File: config.mk
export PLATFORM = asap7
export DESIGN_NAME = xnor_gate_unit
export DESIGN_NICKNAME = d
export VERILOG_FILES = /design/src/rtl/xnor_gate_pkg.sv /design/src/rtl/xnor_cell.sv /design/src/rtl/xnor_gate_unit.sv
export SDC_FILE = /design/constraint.sdc
export NUM_CORES = 1
export LEC_CHECK = 0
export BUFFER_PORTS_ARGS = -buffer_cell BUFx2_ASAP7_75t_R
export CAP_MARGIN = 20
export CORE_MARGIN = 1.2
export CORE_UTILIZATION = 42
export CORNER = WC
export CTS_BUF_LIST = BUFx16f_ASAP7_75t_R
export CTS_CLUSTER_DIAMETER = 15
export CTS_CLUSTER_SIZE = 16
export DETAILED_ROUTE_END_ITERATION = 6
export PLACE_DENSITY = 0.82
export RECOVER_POWER = 100
export SLEW_MARGIN = 5
export SYNTH_ARGS = -nofsm -noshare
export SYNTH_HDL_FRONTEND = slang
export SYNTH_SLANG_ARGS = --single-unit
export TNS_END_PERCENT = 50
File: constraint.sdc
# times in ps, capacitances in fF
create_clock -name clk -period 615 [get_ports clk]
set_input_delay 30.75 -clock clk [delete_from_list [all_inputs] [get_ports clk]]
set_output_delay 30.75 -clock clk [all_outputs]
set_load 1 [all_outputs]
File: src/rtl/xnor_gate_pkg.sv
// Shared constants and helpers for the xnor_gate_unit block.
package xnor_gate_pkg;

   // Default operand width in bits.
   localparam int DEFAULT_WIDTH = 8;

   // Width needed to hold a count in the range 0..width.
   function automatic int cnt_w(input int width);
      return $clog2(width + 1);
   endfunction

endpackage : xnor_gate_pkg

File: src/rtl/xnor_cell.sv
// One-bit XNOR cell built only from gate primitives:
// c = (a AND b) OR (NOT a AND NOT b).
module xnor_cell (
   input  logic a,
   input  logic b,
   output wire  c
);

   wire a_n;
   wire b_n;
   wire both_hi;
   wire both_lo;

   not u_not_a (a_n, a);
   not u_not_b (b_n, b);
   and u_and_hi (both_hi, a, b);
   and u_and_lo (both_lo, a_n, b_n);
   or  u_or_c   (c, both_hi, both_lo);

endmodule : xnor_cell

File: src/rtl/xnor_gate_unit.sv
// Registered bitwise XNOR (bit-equality) unit. The same result is computed
// three ways (dataflow, behavioural, structural) so the copies can be
// cross-checked. It also reports how many bit positions of a and b are equal.
//
// Build option: define XNOR_CROSSCHECK_EN to build the comparator that drives
// the sticky mismatch flag. Without it, mismatch is tied to 0. The port list is
// identical in both builds.
module xnor_gate_unit
   import xnor_gate_pkg::*;
#(
   parameter  int WIDTH = DEFAULT_WIDTH,
   localparam int CNT_W = cnt_w(WIDTH)
) (
   input  logic             clk,
   input  logic             rst_n,
   input  logic             in_valid,
   input  logic [WIDTH-1:0] a,
   input  logic [WIDTH-1:0] b,
   output logic [WIDTH-1:0] c_df,
   output logic [WIDTH-1:0] c_bh,
   output logic [WIDTH-1:0] c_st,
   output logic [CNT_W-1:0] match_cnt,
   output logic             all_eq,
   output logic             out_valid,
   output logic             mismatch
);

   logic [WIDTH-1:0] c_df_comb;
   logic [WIDTH-1:0] c_bh_comb;
   wire  [WIDTH-1:0] c_st_comb;
   logic [CNT_W-1:0] cnt_comb;

   // Dataflow copy: a single continuous assignment.
   assign c_df_comb = ~(a ^ b);

   // Behavioural copy: per-bit truth table lookup.
   always_comb begin
      // NOTE: every always_comb output gets a default first so no path can infer a latch.
      c_bh_comb = '0;
      for (int i = 0; i < WIDTH; i++) begin
         case ({a[i], b[i]})
            2'b00:   c_bh_comb[i] = 1'b1;
            2'b11:   c_bh_comb[i] = 1'b1;
            default: c_bh_comb[i] = 1'b0;
         endcase
      end
   end

   // Structural copy: one gate-level cell per bit.
   for (genvar g = 0; g < WIDTH; g++) begin : g_cell
      xnor_cell u_cell (
         .a (a[g]),
         .b (b[g]),
         .c (c_st_comb[g])
      );
   end

   // Popcount of the dataflow result: number of equal bit positions.
   always_comb begin
      cnt_comb = '0;
      for (int i = 0; i < WIDTH; i++) begin
         cnt_comb = cnt_comb + CNT_W'(c_df_comb[i]);
      end
   end

`ifdef XNOR_CROSSCHECK_EN
   logic copies_differ;

   // Comparator: any disagreement between the three combinational copies.
   assign copies_differ = (c_df_comb != c_bh_comb) || (c_df_comb != c_st_comb);
`else
   assign mismatch = 1'b0;
`endif

   // Result registers: capture on in_valid, hold otherwise; reset clears everything.
   always_ff @(posedge clk or negedge rst_n) begin
      if (!rst_n) begin
         // NOTE: state is updated with non-blocking assignments so every register samples pre-edge values.
         c_df      <= '0;
         c_bh      <= '0;
         c_st      <= '0;
         match_cnt <= '0;
         all_eq    <= 1'b0;
         out_valid <= 1'b0;
`ifdef XNOR_CROSSCHECK_EN
         mismatch  <= 1'b0;
`endif
      end else begin
         out_valid <= in_valid;
         if (in_valid) begin
            c_df      <= c_df_comb;
            c_bh      <= c_bh_comb;
            c_st      <= c_st_comb;
            match_cnt <= cnt_comb;
            all_eq    <= (cnt_comb == CNT_W'(WIDTH));
`ifdef XNOR_CROSSCHECK_EN
            if (copies_differ) begin
               mismatch <= 1'b1;
            end
`endif
         end
      end
   end

endmodule : xnor_gate_unit

### Word level (Yosys, flattened, before mapping)

Index checks and enable logic that the tools add are counted.

| cells by class | value |
|---|---|
| add/subtract/negate cells | 7 |
| bitwise gates (word level) | 42 |
| reductions and logical operators | 16 |
| eq/ne operators | 9 |
| multiplexer cells | 8 |

Operator list:

| cell | number |
|---|---|
| adder 4 x 1 -> 4 bit | 4 |
| bitwise AND 1 bit | 16 |
| == test 2 bit, second input constant | 8 |
| zero test 2 bit | 8 |
| inverter 1 bit | 16 |
| OR reduction 2 bit | 8 |
| two-way mux 1 bit | 8 |
| inverter 8 bit | 1 |
| OR 1 bit | 8 |
| XOR 8 bit | 1 |
| adder 3 x 1 -> 4 bit | 1 |
| == test 4 bit, second input constant | 1 |
| adder 2 x 1 -> 3 bit | 1 |
| adder 1 x 1 -> 2 bit | 1 |

| storage, ports and cells | value |
|---|---|
| logic and storage cells | 88 |
| input bits | 19 |
| bits in registers | 30 |

### Logic depth before layout (Yosys ltp)

Gate-level depths: netlist (run 1).

| logic depth | value |
|---|---|
| word-level depth | 10 |
| mapped depth | 10 |
| gate-level depth less buffers | 10 |

### Modules after synthesis

Synthesis (run 1) repeated with hierarchy kept, for this count alone.

| second synthesis, totals | value |
|---|---|
| cell total of the unflattened synthesis | 127 |
| area total of the unflattened synthesis | 18.079 um^2 |

By module, submodules not included:

| module | area each (um^2) | sequential area each (um^2) | instances | cells each |
|---|---|---|---|---|
| xnor_gate_unit | 16.680 | 7.961 | 1 | 119 |
| xnor_cell | 0.175 | 0.000 | 8 | 1 |

### Least setup slack after synthesis (run 1)

Ideal clock, no wire load.

| timing | value |
|---|---|
| path type | input -> register |
| start point | input port a[1] |
| end point | register match_cnt[3] |
| buffers on the path | 0 |
| setup slack | 10.8 ps |
| arrival time | 565.8 ps |
| data required time | 576.5 ps |
| stages on the path | 10 |
| path through | XNOR2x2 -> FAx1 -> INVx1 -> FAx1 -> INVx1 -> FAx1 -> INVx1 -> NAND2x2 -> OR5x1 -> OAI21x1 |

| on the way | value |
|---|---|
| longest elaborated chain between the ends | 9 |

Ends and longest elaborated chain:

| item | RTL line | RTL |
|---|---|---|
| from (decl) | xnor_gate_unit.sv:17 | `input logic [WIDTH-1:0] a,` |
| XOR 8 bit | xnor_gate_unit.sv:34 | `assign c_df_comb = ~(a ^ b);` |
| inverter 8 bit | xnor_gate_unit.sv:34 |  |
| adder 1 x 1 -> 2 bit | xnor_gate_unit.sv:62 | `cnt_comb = cnt_comb + CNT_W'(c_df_comb[i]);` |
| adder 2 x 1 -> 3 bit | xnor_gate_unit.sv:62 |  |
| adder 3 x 1 -> 4 bit | xnor_gate_unit.sv:62 |  |
| adder 4 x 1 -> 4 bit (4 in a row) | xnor_gate_unit.sv:62 |  |
| to (signal assigned) | xnor_gate_unit.sv:94 | `match_cnt <= cnt_comb;` |
| to (decl) | xnor_gate_unit.sv:22 | `output logic [CNT_W-1:0] match_cnt,` |

No other way between the ends.
A chain may end at the register's enable or synchronous reset.

### Worst setup path in the final report (run 1)

| timing | value |
|---|---|
| start point | input port b[0] |
| end point | register match_cnt[3] |

| on the way | value |
|---|---|
| longest elaborated chain between the ends | 9 |

Ends and longest elaborated chain:

| item | RTL line | RTL |
|---|---|---|
| from (decl) | xnor_gate_unit.sv:18 | `input logic [WIDTH-1:0] b,` |
| XOR 8 bit | xnor_gate_unit.sv:34 |  |
| inverter 8 bit | xnor_gate_unit.sv:34 |  |
| adder 1 x 1 -> 2 bit | xnor_gate_unit.sv:62 |  |
| adder 2 x 1 -> 3 bit | xnor_gate_unit.sv:62 |  |
| adder 3 x 1 -> 4 bit | xnor_gate_unit.sv:62 |  |
| adder 4 x 1 -> 4 bit (4 in a row) | xnor_gate_unit.sv:62 |  |

No other way between the ends.

==> flow_summary.json, run 1 <==
{
  "grt_max_degree": 27,
  "slew_headroom_pct": 49.2,
  "power_density_nw_per_um2": 5860,
  "fin_skew_ps": 0,
  "grt_pass1_wl_um": 418,
  "cts_buffers": 3,
  "power_w": 0.000103,
  "yosys_warnings": 1,
  "yosysSeqAreaShare_pct": 39.0,
  "core-area_um2": 27.7,
  "dp.final_hpwl_um": 216,
  "fmax_mhz": 1720,
  "cts_root_buf": "BUFx16f",
  "ios": 50,
  "maxCapViolCount": 0,
  "syn_area_um2": 12.6,
  "grt_pass1_vias": 932,
  "status": "finished, final reports clean",
  "port_buffers": 48,
  "crit_path_end_kind": "flip-flop",
  "ys_ff_latch": 13,
  "vias_per_cell": 4.91,
  "critPathArrivalTime_ps": 594,
  "die-area_um2": 62.1,
  "timing.final.crit_share_pct": 94.4,
  "layout-drive-gt1-share_pct": 48.3,
  "track_usage_pct": 5.39,
  "start_util_pct": 45.6,
  "peakVddDrop_v": 0.00313,
  "insertion_delay_ps": 48,
  "leakagePower_nw": 167,
  "synth_area_per_cell_um2": 0.130,
  "synth_flop_cell": "DFFASRHQNx1",
  "wl_per_cell_um": 1.43,
  "stdcell_area_um2": 17.6,
  "finalMaxSlewViolations": 0,
  "setup_viol": 0,
  "cp_max_fo": 5,
  "r2r_slack_ps": 421,
  "place_area_um2": 16.4,
  "totalWireLength_um": 261,
  "drc": 0,
  "diodes": 0,
  "num_rows": 19,
  "cts_tree": "done",
  "async_flop_share_pct": 100,
  "syn-instance-count": 97,
  "ctsResizeCount": 0,
  "clk_pin_slew_worst_paths_ps": 13,
  "drtPass1Iterations": 2,
  "critPathKind": "input port to flip-flop",
  "htree_levels": 1,
  "area_delta_synth_final_pct": 39.5,
  "place_congestion": 0.486,
  "vias": 898,
  "ant_nets": 0,
  "tns_ps": 0,
  "worst_pin_slew_ps": 162,
  "hold_class": "input port to async pin",
  "nets": 168,
  "required_ps": 628,
  "grt-ovfl-total": 0,
  "drtIter0Drc": 9,
  "hold_viol": 0,
  "die_h_um": 7.88,
  "yosysUniqueCellTypes": 19,
  "critPathLaunchType": "input port",
  "clkSinkCount": 13,
  "period_needed_ps": 581,
  "cts_buffer_depth": 2,
  "die_w_um": 7.88
}
synthesized netlist by cell type, types with 2 or more instances:
| cell type | instances | area (µm²) |
|---|---|---|
| DFFASRHQNx1 | 13 | 4.93 |
| INVx1 | 17 | 0.744 |
| NOR2x1 | 10 | 0.875 |
| XNOR2x1 | 2 | 0.350 |
| FAx1 | 3 | 0.612 |
| XNOR2x2 | 9 | 1.44 |
| AO21x1 | 10 | 0.875 |
| OAI21x1 | 2 | 0.233 |
| BUFx2 | 21 | 1.53 |
registers in the layout, indices dropped and copies added (netlist names):
register	cells
c_st	6
c_df	1
match_cnt	4
c_bh	1
out_valid	1
cells in the final DEF (no fill, tap or decap):
master / n
AOI21x1: 1
TIEHIx1: 13
OAI21x1: 2
XOR2x2: 1
INVx2: 1
DFFASRHQNx1: 13
OA211x2: 1
OR5x1: 1
AO21x1: 10
BUFx16f: 3
NAND2x2: 1
AND4x1: 1
INVx1: 17
AND3x1: 1
NOR2x1: 10
BUFx2: 53
XNOR2x1: 2
XNOR2x2: 9
AND3x2: 1
FAx1: 3
TIELOx1: 1
metrics by stage:
stage                     worst slack (ps)  hold slack, ps  std cells  util (%)
after floorplan                       10.8            2.50        109         -
after global placement               -3.55            44.9        177      59.4
after detailed placement             -36.8            45.9        177      59.4
after CTS                             6.01            15.5        182      63.3
after global routing                -0.252            19.2        183      63.6
final                                 34.4            13.4        183      63.6
final cells by class:
| class | instances | area, µm² |
|---|---|---|
| multi-input cells | 44 | 5.34 |
| clock buffers | 3 | 0.962 |
| flip-flops and latches | 13 | 4.93 |
| fillers | 143 | 10.1 |
| repair buffers | 53 | 3.86 |
| tie cells | 14 | 0.612 |
| clock inverters | 1 | 0.0583 |
| well taps | 38 | 1.11 |
| inverters | 17 | 0.744 |
kinds of logic (layout without fill, tap and decap cells):
logic type,count (synthesis),count (layout),synth area share (%)
other cells,2,14,0.693
buf+inv,38,74,18.0
simple gates,15,15,11.3
flops,13,13,39.0
fa+ha+maj,3,3,4.85
compound gates,14,14,10.6
xor+xnor,12,12,15.5
final timing paths:
kind / cells after the start / end / startpoint
min: 2 / out_valid / rst_n
max reg2reg: 2 / match_cnt[2] / match_cnt[2]
min in group clk: 1 / out_valid / in_valid
max: 11 / match_cnt[3] / b[0]
min reg2reg: 1 / match_cnt[3] / match_cnt[3]
max in group asynchronous: 2 / c_st[6] / rst_n
timing repair:
action / 4_1_cts / 5_1_grt
endpoints found under the hold margin: 13 / 0
hold buffers: 1 / 0
setup endpoints to repair: 0 / 3
setup buffers: 0 / 1
critical path: stages:
cell     delay [ps]
BUFx2            25
XNOR2x2          49
FAx1             76
INVx1            32
FAx1            106
INVx1            28
FAx1             85
INVx1            40
NAND2x2          18
OR5x1            85
OAI21x1          17
layer usage:
metal,GRT usage [%],part of all wire [%],wire (µm),up-vias
M1,-,-,-,346
M2,9.29,30,78,450
M3,10.4,45,118,75
M4,3.51,14,36,27
M5,3.53,11,28,0
M6,0,0,0,0
M7,0,0,0,-
report_power, final:
| group | leakage (nW) | internal, W | switching (W) | total (W) |
|---|---|---|---|---|
| registers | 30.7 | 0.0000222 | 0.00000290 | 0.0000251 |
| clock network | 21.9 | 0.0000266 | 0.00000894 | 0.0000356 |
| logic | 115 | 0.0000234 | 0.0000189 | 0.0000424 |
(Power assumes the default switching activity.)
==> inputs of run 2 (changes only) <==
--- a/config.mk
+++ b/config.mk
@@ -7,14 +7,16 @@
 export LEC_CHECK = 0
 export BUFFER_PORTS_ARGS = -buffer_cell BUFx2_ASAP7_75t_R
 export CAP_MARGIN = 20
+export CELL_PAD_IN_SITES_DETAIL_PLACEMENT = 0
+export CELL_PAD_IN_SITES_GLOBAL_PLACEMENT = 2
 export CORE_MARGIN = 1.2
-export CORE_UTILIZATION = 42
+export CORE_UTILIZATION = 24
 export CORNER = WC
 export CTS_BUF_LIST = BUFx16f_ASAP7_75t_R
 export CTS_CLUSTER_DIAMETER = 15
 export CTS_CLUSTER_SIZE = 16
 export DETAILED_ROUTE_END_ITERATION = 6
-export PLACE_DENSITY = 0.82
+export PLACE_DENSITY = 0.8
 export RECOVER_POWER = 100
 export SLEW_MARGIN = 5
 export SYNTH_ARGS = -nofsm -noshare
==> flow_summary.json, run 2 (synthesized netlist as in run 1, its figures left out) <==
{
  "status": "finished, final reports clean",
  "clkSinkCount": 13,
  "track_usage_pct": 3.23,
  "area_delta_synth_final_pct": 42.0,
  "critPathArrivalTime_ps": 596,
  "setup_viol": 0,
  "vias": 878,
  "nets": 167,
  "die_w_um": 9.65,
  "worst_pin_slew_ps": 165,
  "diodes": 0,
  "port_buffers": 48,
  "num_rows": 26,
  "cts_tree": "done",
  "crit_chain": "BUFx2 > XNOR2x2 > FAx1 > INVx1 > FAx1 > INVx1 > FAx1 > INVx1 > NAND2x2 > OR5x1 > OAI21x1",
  "cts_root_buf": "BUFx16f",
  "ios": 50,
  "stdcell_area_um2": 17.9,
  "place_area_um2": 16.9,
  "top_register": "c_st",
  "critPathKind": "input port to flip-flop",
  "maxCapViolCount": 0,
  "critPathMaxStageDelay_ps": 104,
  "wl_per_cell_um": 1.27,
  "grt_pass1_wl_um": 374,
  "ctsResizeCount": 0,
  "largest_reg_flops": 6,
  "die_h_um": 9.65,
  "start_util_pct": 25.0,
  "multiInputGateArea_um2": 5.34,
  "regArea_um2": 4.93,
  "grt-ovfl-total": 0,
  "power_w": 0.000102,
  "drtPass1Iterations": 2,
  "final_common_cell": "BUFx2",
  "ant_nets": 0,
  "layout-drive-gt1-share_pct": 47.2,
  "grt_max_degree": 27,
  "clk_pin_slew_worst_paths_ps": 12,
  "grt_pass1_vias": 896,
  "crit_path_end_kind": "flip-flop",
  "cp_max_fo": 5,
  "startpoint": "b[1]",
  "required_ps": 627,
  "leakagePower_nw": 166,
  "peakVddDrop_v": 0.00132,
  "cp_slowest_cell": "FAx1",
  "core-area_um2": 50.4,
  "period_needed_ps": 584,
  "cts_buffers": 3,
  "critPathLaunchType": "input port",
  "fin_skew_ps": 0,
  "insertion_delay_ps": 48,
  "dp.final_hpwl_um": 213,
  "hold_viol": 0,
  "cp_num_buf_inv": 4,
  "fmax_mhz": 1710,
  "power_density_nw_per_um2": 5660,
  "rr_startpoint": "match_cnt[2]",
  "nFillCells": 268,
  "drc": 0,
  "timing.final.crit_share_pct": 94.9,
  "slew_headroom_pct": 48.4,
  "reg_top3": "c_st x6, match_cnt x4",
  "die-area_um2": 93.2,
  "finalMaxSlewViolations": 0,
  "htree_levels": 1,
  "place_congestion": 0.503,
  "drtIter0Drc": 13,
  "rsz0062_at_grt": "false",
  "layout_common_cells": "BUFx2 (52), INVx1 (18), DFFASRHQNx1 (13), TIEHIx1 (13)",
  "totalWireLength_um": 248,
  "hold_class": "input port to async pin",
  "crit_family": "adder cells",
  "cts_buffer_depth": 2,
  "vias_per_cell": 4.48
}
[run 2: final cells by class]
| class | count | share of cell area (%) |
|---|---|---|
| Timing Repair Buffer | 52 | 21.1 |
| Clock buffer | 3 | 5.37 |
| Sequential cell | 13 | 27.5 |
| Inverter | 17 | 4.15 |
| Multi-Input combinational cell | 44 | 29.8 |
| Clock inverter | 1 | 0.244 |
| Tap cell | 52 | 8.46 |
| Tie cell | 14 | 3.41 |
[run 2: path summary, 6_finish.rpt]
check / endpoint / slack [ps] / cells after the start
setup / recovery: match_cnt[3] / 31 / 11
hold / removal: c_st[2] / 16 / 2
setup reg to reg: match_cnt[2] / 424 / 2
hold reg to reg: match_cnt[3] / 87 / 1
max in group asynchronous: c_bh[0] / 578 / 2
min in group clk: out_valid / 30 / 1
[run 2: per-stage QoR]
stage,hold WS (ps),util [%],TNS [ps],instances,setup slack (ps)
6_report,16.0,35.6,0,196,31.5
5_1_grt,18.9,35.6,0,196,3.73
4_1_cts,16.7,35.6,0,196,26.9
3_5_place_dp,46.3,33.4,-56.0,191,-28.1
3_3_place_gp,46.1,33.4,-20.7,191,-14.8
2_1_floorplan,2.50,-,0,109,10.8
[run 2: power breakdown]
part | switching (W) | internal, W
Combinational | 0.0000183 | 0.0000232
Clock | 0.00000836 | 0.0000265
Sequential | 0.00000286 | 0.0000222
[run 2: what timing repair did]
item,CTS,global route
setup buffers,0,0
hold buffers,1,0
hold endpoints to repair,13,0
[run 2: metal layers]
| layer | GRT usage, % | wire length, µm | share of wire [%] |
|---|---|---|---|
| M2 | 6.19 | 80 | 32 |
| M3 | 5.38 | 99 | 40 |
| M4 | 2.61 | 42 | 17 |
| M5 | 1.92 | 25 | 10 |
| M6 | 0 | 0 | 0 |
| M7 | 0 | 0 | 0 |
==> inputs of run 3 (changes only) <==
--- a/config.mk
+++ b/config.mk
@@ -9,6 +9,7 @@
 export CAP_MARGIN = 20
 export CELL_PAD_IN_SITES_DETAIL_PLACEMENT = 0
 export CELL_PAD_IN_SITES_GLOBAL_PLACEMENT = 2
+export CORE_ASPECT_RATIO = 0.5
 export CORE_MARGIN = 1.2
 export CORE_UTILIZATION = 24
 export CORNER = WC
==> flow_summary.json, run 3 (synthesized netlist as in run 1, its figures left out) <==
{
  "status": "finished, final reports clean",
  "die_w_um": 12.7,
  "pre_cts_ws_ps": -27.7,
  "ios": 50,
  "track_usage_pct": 3.35,
  "critPathArrivalTime_ps": 570,
  "area_delta_synth_final_pct": 39.6,
  "top_layer": "M5",
  "dp.final_hpwl_um": 209,
  "vias": 901,
  "place_area_um2": 16.4,
  "switchingPower_w": 0.0000300,
  "wl_m2_um": 94,
  "clk_pin_slew_worst_paths_ps": 13,
  "leakagePower_nw": 169,
  "hold_class": "input port to async pin",
  "combPwrFrac_pct": 41.0,
  "start_util_pct": 25.5,
  "rsz0062_at_grt": "false",
  "critPathLaunchType": "input port",
  "totalWireLength_um": 249,
  "top_register": "c_st",
  "m3_length_um": 100,
  "htree_levels": 1,
  "cp_max_fo": 5,
  "stdcell_area_um2": 17.6,
  "switching_share_pct": 29.3,
  "required_ps": 628,
  "clkSinkCount": 13,
  "diodes": 0,
  "power_density_nw_per_um2": 5820,
  "die_h_um": 7.53,
  "largest_reg_flops": 6,
  "period_needed_ps": 556,
  "worst_pin_slew_ps": 165,
  "peakVddDrop_v": 0.00183,
  "place_congestion": 0.511,
  "vias_per_cell": 4.95,
  "cts_root_buf": "BUFx16f",
  "grt-ovfl-total": 0,
  "finalMaxSlewViolations": 0,
  "final_common_cell": "BUFx2",
  "ctsResizeCount": 0,
  "power_frac_seq_pct": 24.6,
  "layout-drive-gt1-share_pct": 47.9,
  "cts_buffers": 3,
  "wl_per_cell_um": 1.37,
  "clkPwrFrac_pct": 34.4,
  "insertion_delay_ps": 49,
  "crit_path_end_kind": "flip-flop",
  "critPathKind": "input port to flip-flop",
  "layout_common_cells": "BUFx2 (53), INVx1 (18), DFFASRHQNx1 (13), TIEHIx1 (13)",
  "drtPass1Iterations": 2,
  "hold_viol": 0,
  "worst_slack_ps": 58.7,
  "core-area_um2": 49.6,
  "die-area_um2": 95.3,
  "maxCapViolCount": 0,
  "setup_viol": 0,
  "num_rows": 18,
  "reg_top3": "c_st x6, match_cnt x4",
  "fmax_mhz": 1800,
  "timing.final.crit_share_pct": 90.5,
  "drc": 0,
  "grt_pass1_vias": 937,
  "fin_skew_ps": 0,
  "grt_pass1_wl_um": 410,
  "cts_buffer_depth": 2,
  "cts_tree": "done",
  "grt_max_degree": 27,
  "internal_power_w": 0.0000724,
  "hold_slack_ps": 14.9,
  "port_buffers": 48,
  "wl_m4_um": 19,
  "nets": 169,
  "slew_headroom_pct": 48.4,
  "ant_nets": 0,
  "drtIter0Drc": 14
}
==> run 3: changes by cell type in the layout (fill, tap and decap cells not counted) <==
cell and change:
BUFx2 +1, BUFx3 +1
==> run 3: power by group through the flow <==
stage | sequential (W) | clock (W) | combinational, W
6_report | 0.0000252 | 0.0000353 | 0.0000421
3_3_place_gp | 0.0000254 | 0 | 0.0000419
4_1_cts | 0.0000253 | 0.0000354 | 0.0000423
5_1_grt | 0.0000257 | 0.0000364 | 0.0000452
2_1_floorplan | 0.0000250 | 0 | 0.0000312
3_5_place_dp | 0.0000255 | 0 | 0.0000420
==> run 3: area by class of cell <==
type	count	area [µm²]
fillers	256	32.0
multi-input cells	44	5.34
flip-flops and latches	13	4.93
repair buffers	54	3.95
well taps	36	1.05
clock buffers	3	0.962
inverters	17	0.744
tie cells	14	0.612
clock inverters	1	0.0437
==> run 3: worst paths after layout <==
kind,startpoint,depth (start not counted),to,slack (ps)
worst max register to register,match_cnt[2],2,match_cnt[2],421
worst max-delay path,b[0],11,match_cnt[3],59
worst min-delay path,rst_n,2,out_valid,15
min in group clk,in_valid,1,out_valid,29
worst min register to register,match_cnt[3],1,match_cnt[3],88
max in group asynchronous,rst_n,2,c_bh[0],577
==> run 3: timing repair <==
action	in CTS	in global routing
endpoints found under the hold margin	13	0
hold buffers	1	0
setup endpoints to repair	0	3
setup buffers	0	2
==> run 3: critical path, cell delays in order <==
cell	delay, ps
BUFx2	21
XNOR2x2	58
FAx1	77
INVx1	27
FAx1	87
INVx1	27
FAx1	84
INVx1	36
NAND2x2	18
OR5x1	86
OAI21x1	17
==> run 3: stage by stage <==
| step | TNS [ps] | power (W) | util [%] | std cells |
|---|---|---|---|---|
| after floorplan | 0 | 0.0000562 | - | 109 |
| after global placement | -24.8 | 0.0000673 | 33.0 | 175 |
| after detailed placement | -57.0 | 0.0000675 | 33.0 | 175 |
| after CTS | 0 | 0.000103 | 35.2 | 180 |
| after global routing | 0 | 0.000107 | 35.5 | 182 |
| final | 0 | 0.000103 | 35.5 | 182 |
==> run 3: per-layer routing <==
layer	vias to the layer above	track usage (%)
M1	347	-
M2	449	6.94
M3	63	5.72
M4	42	1.40
M5	0	2.67
M6	0	0
M7	-	0
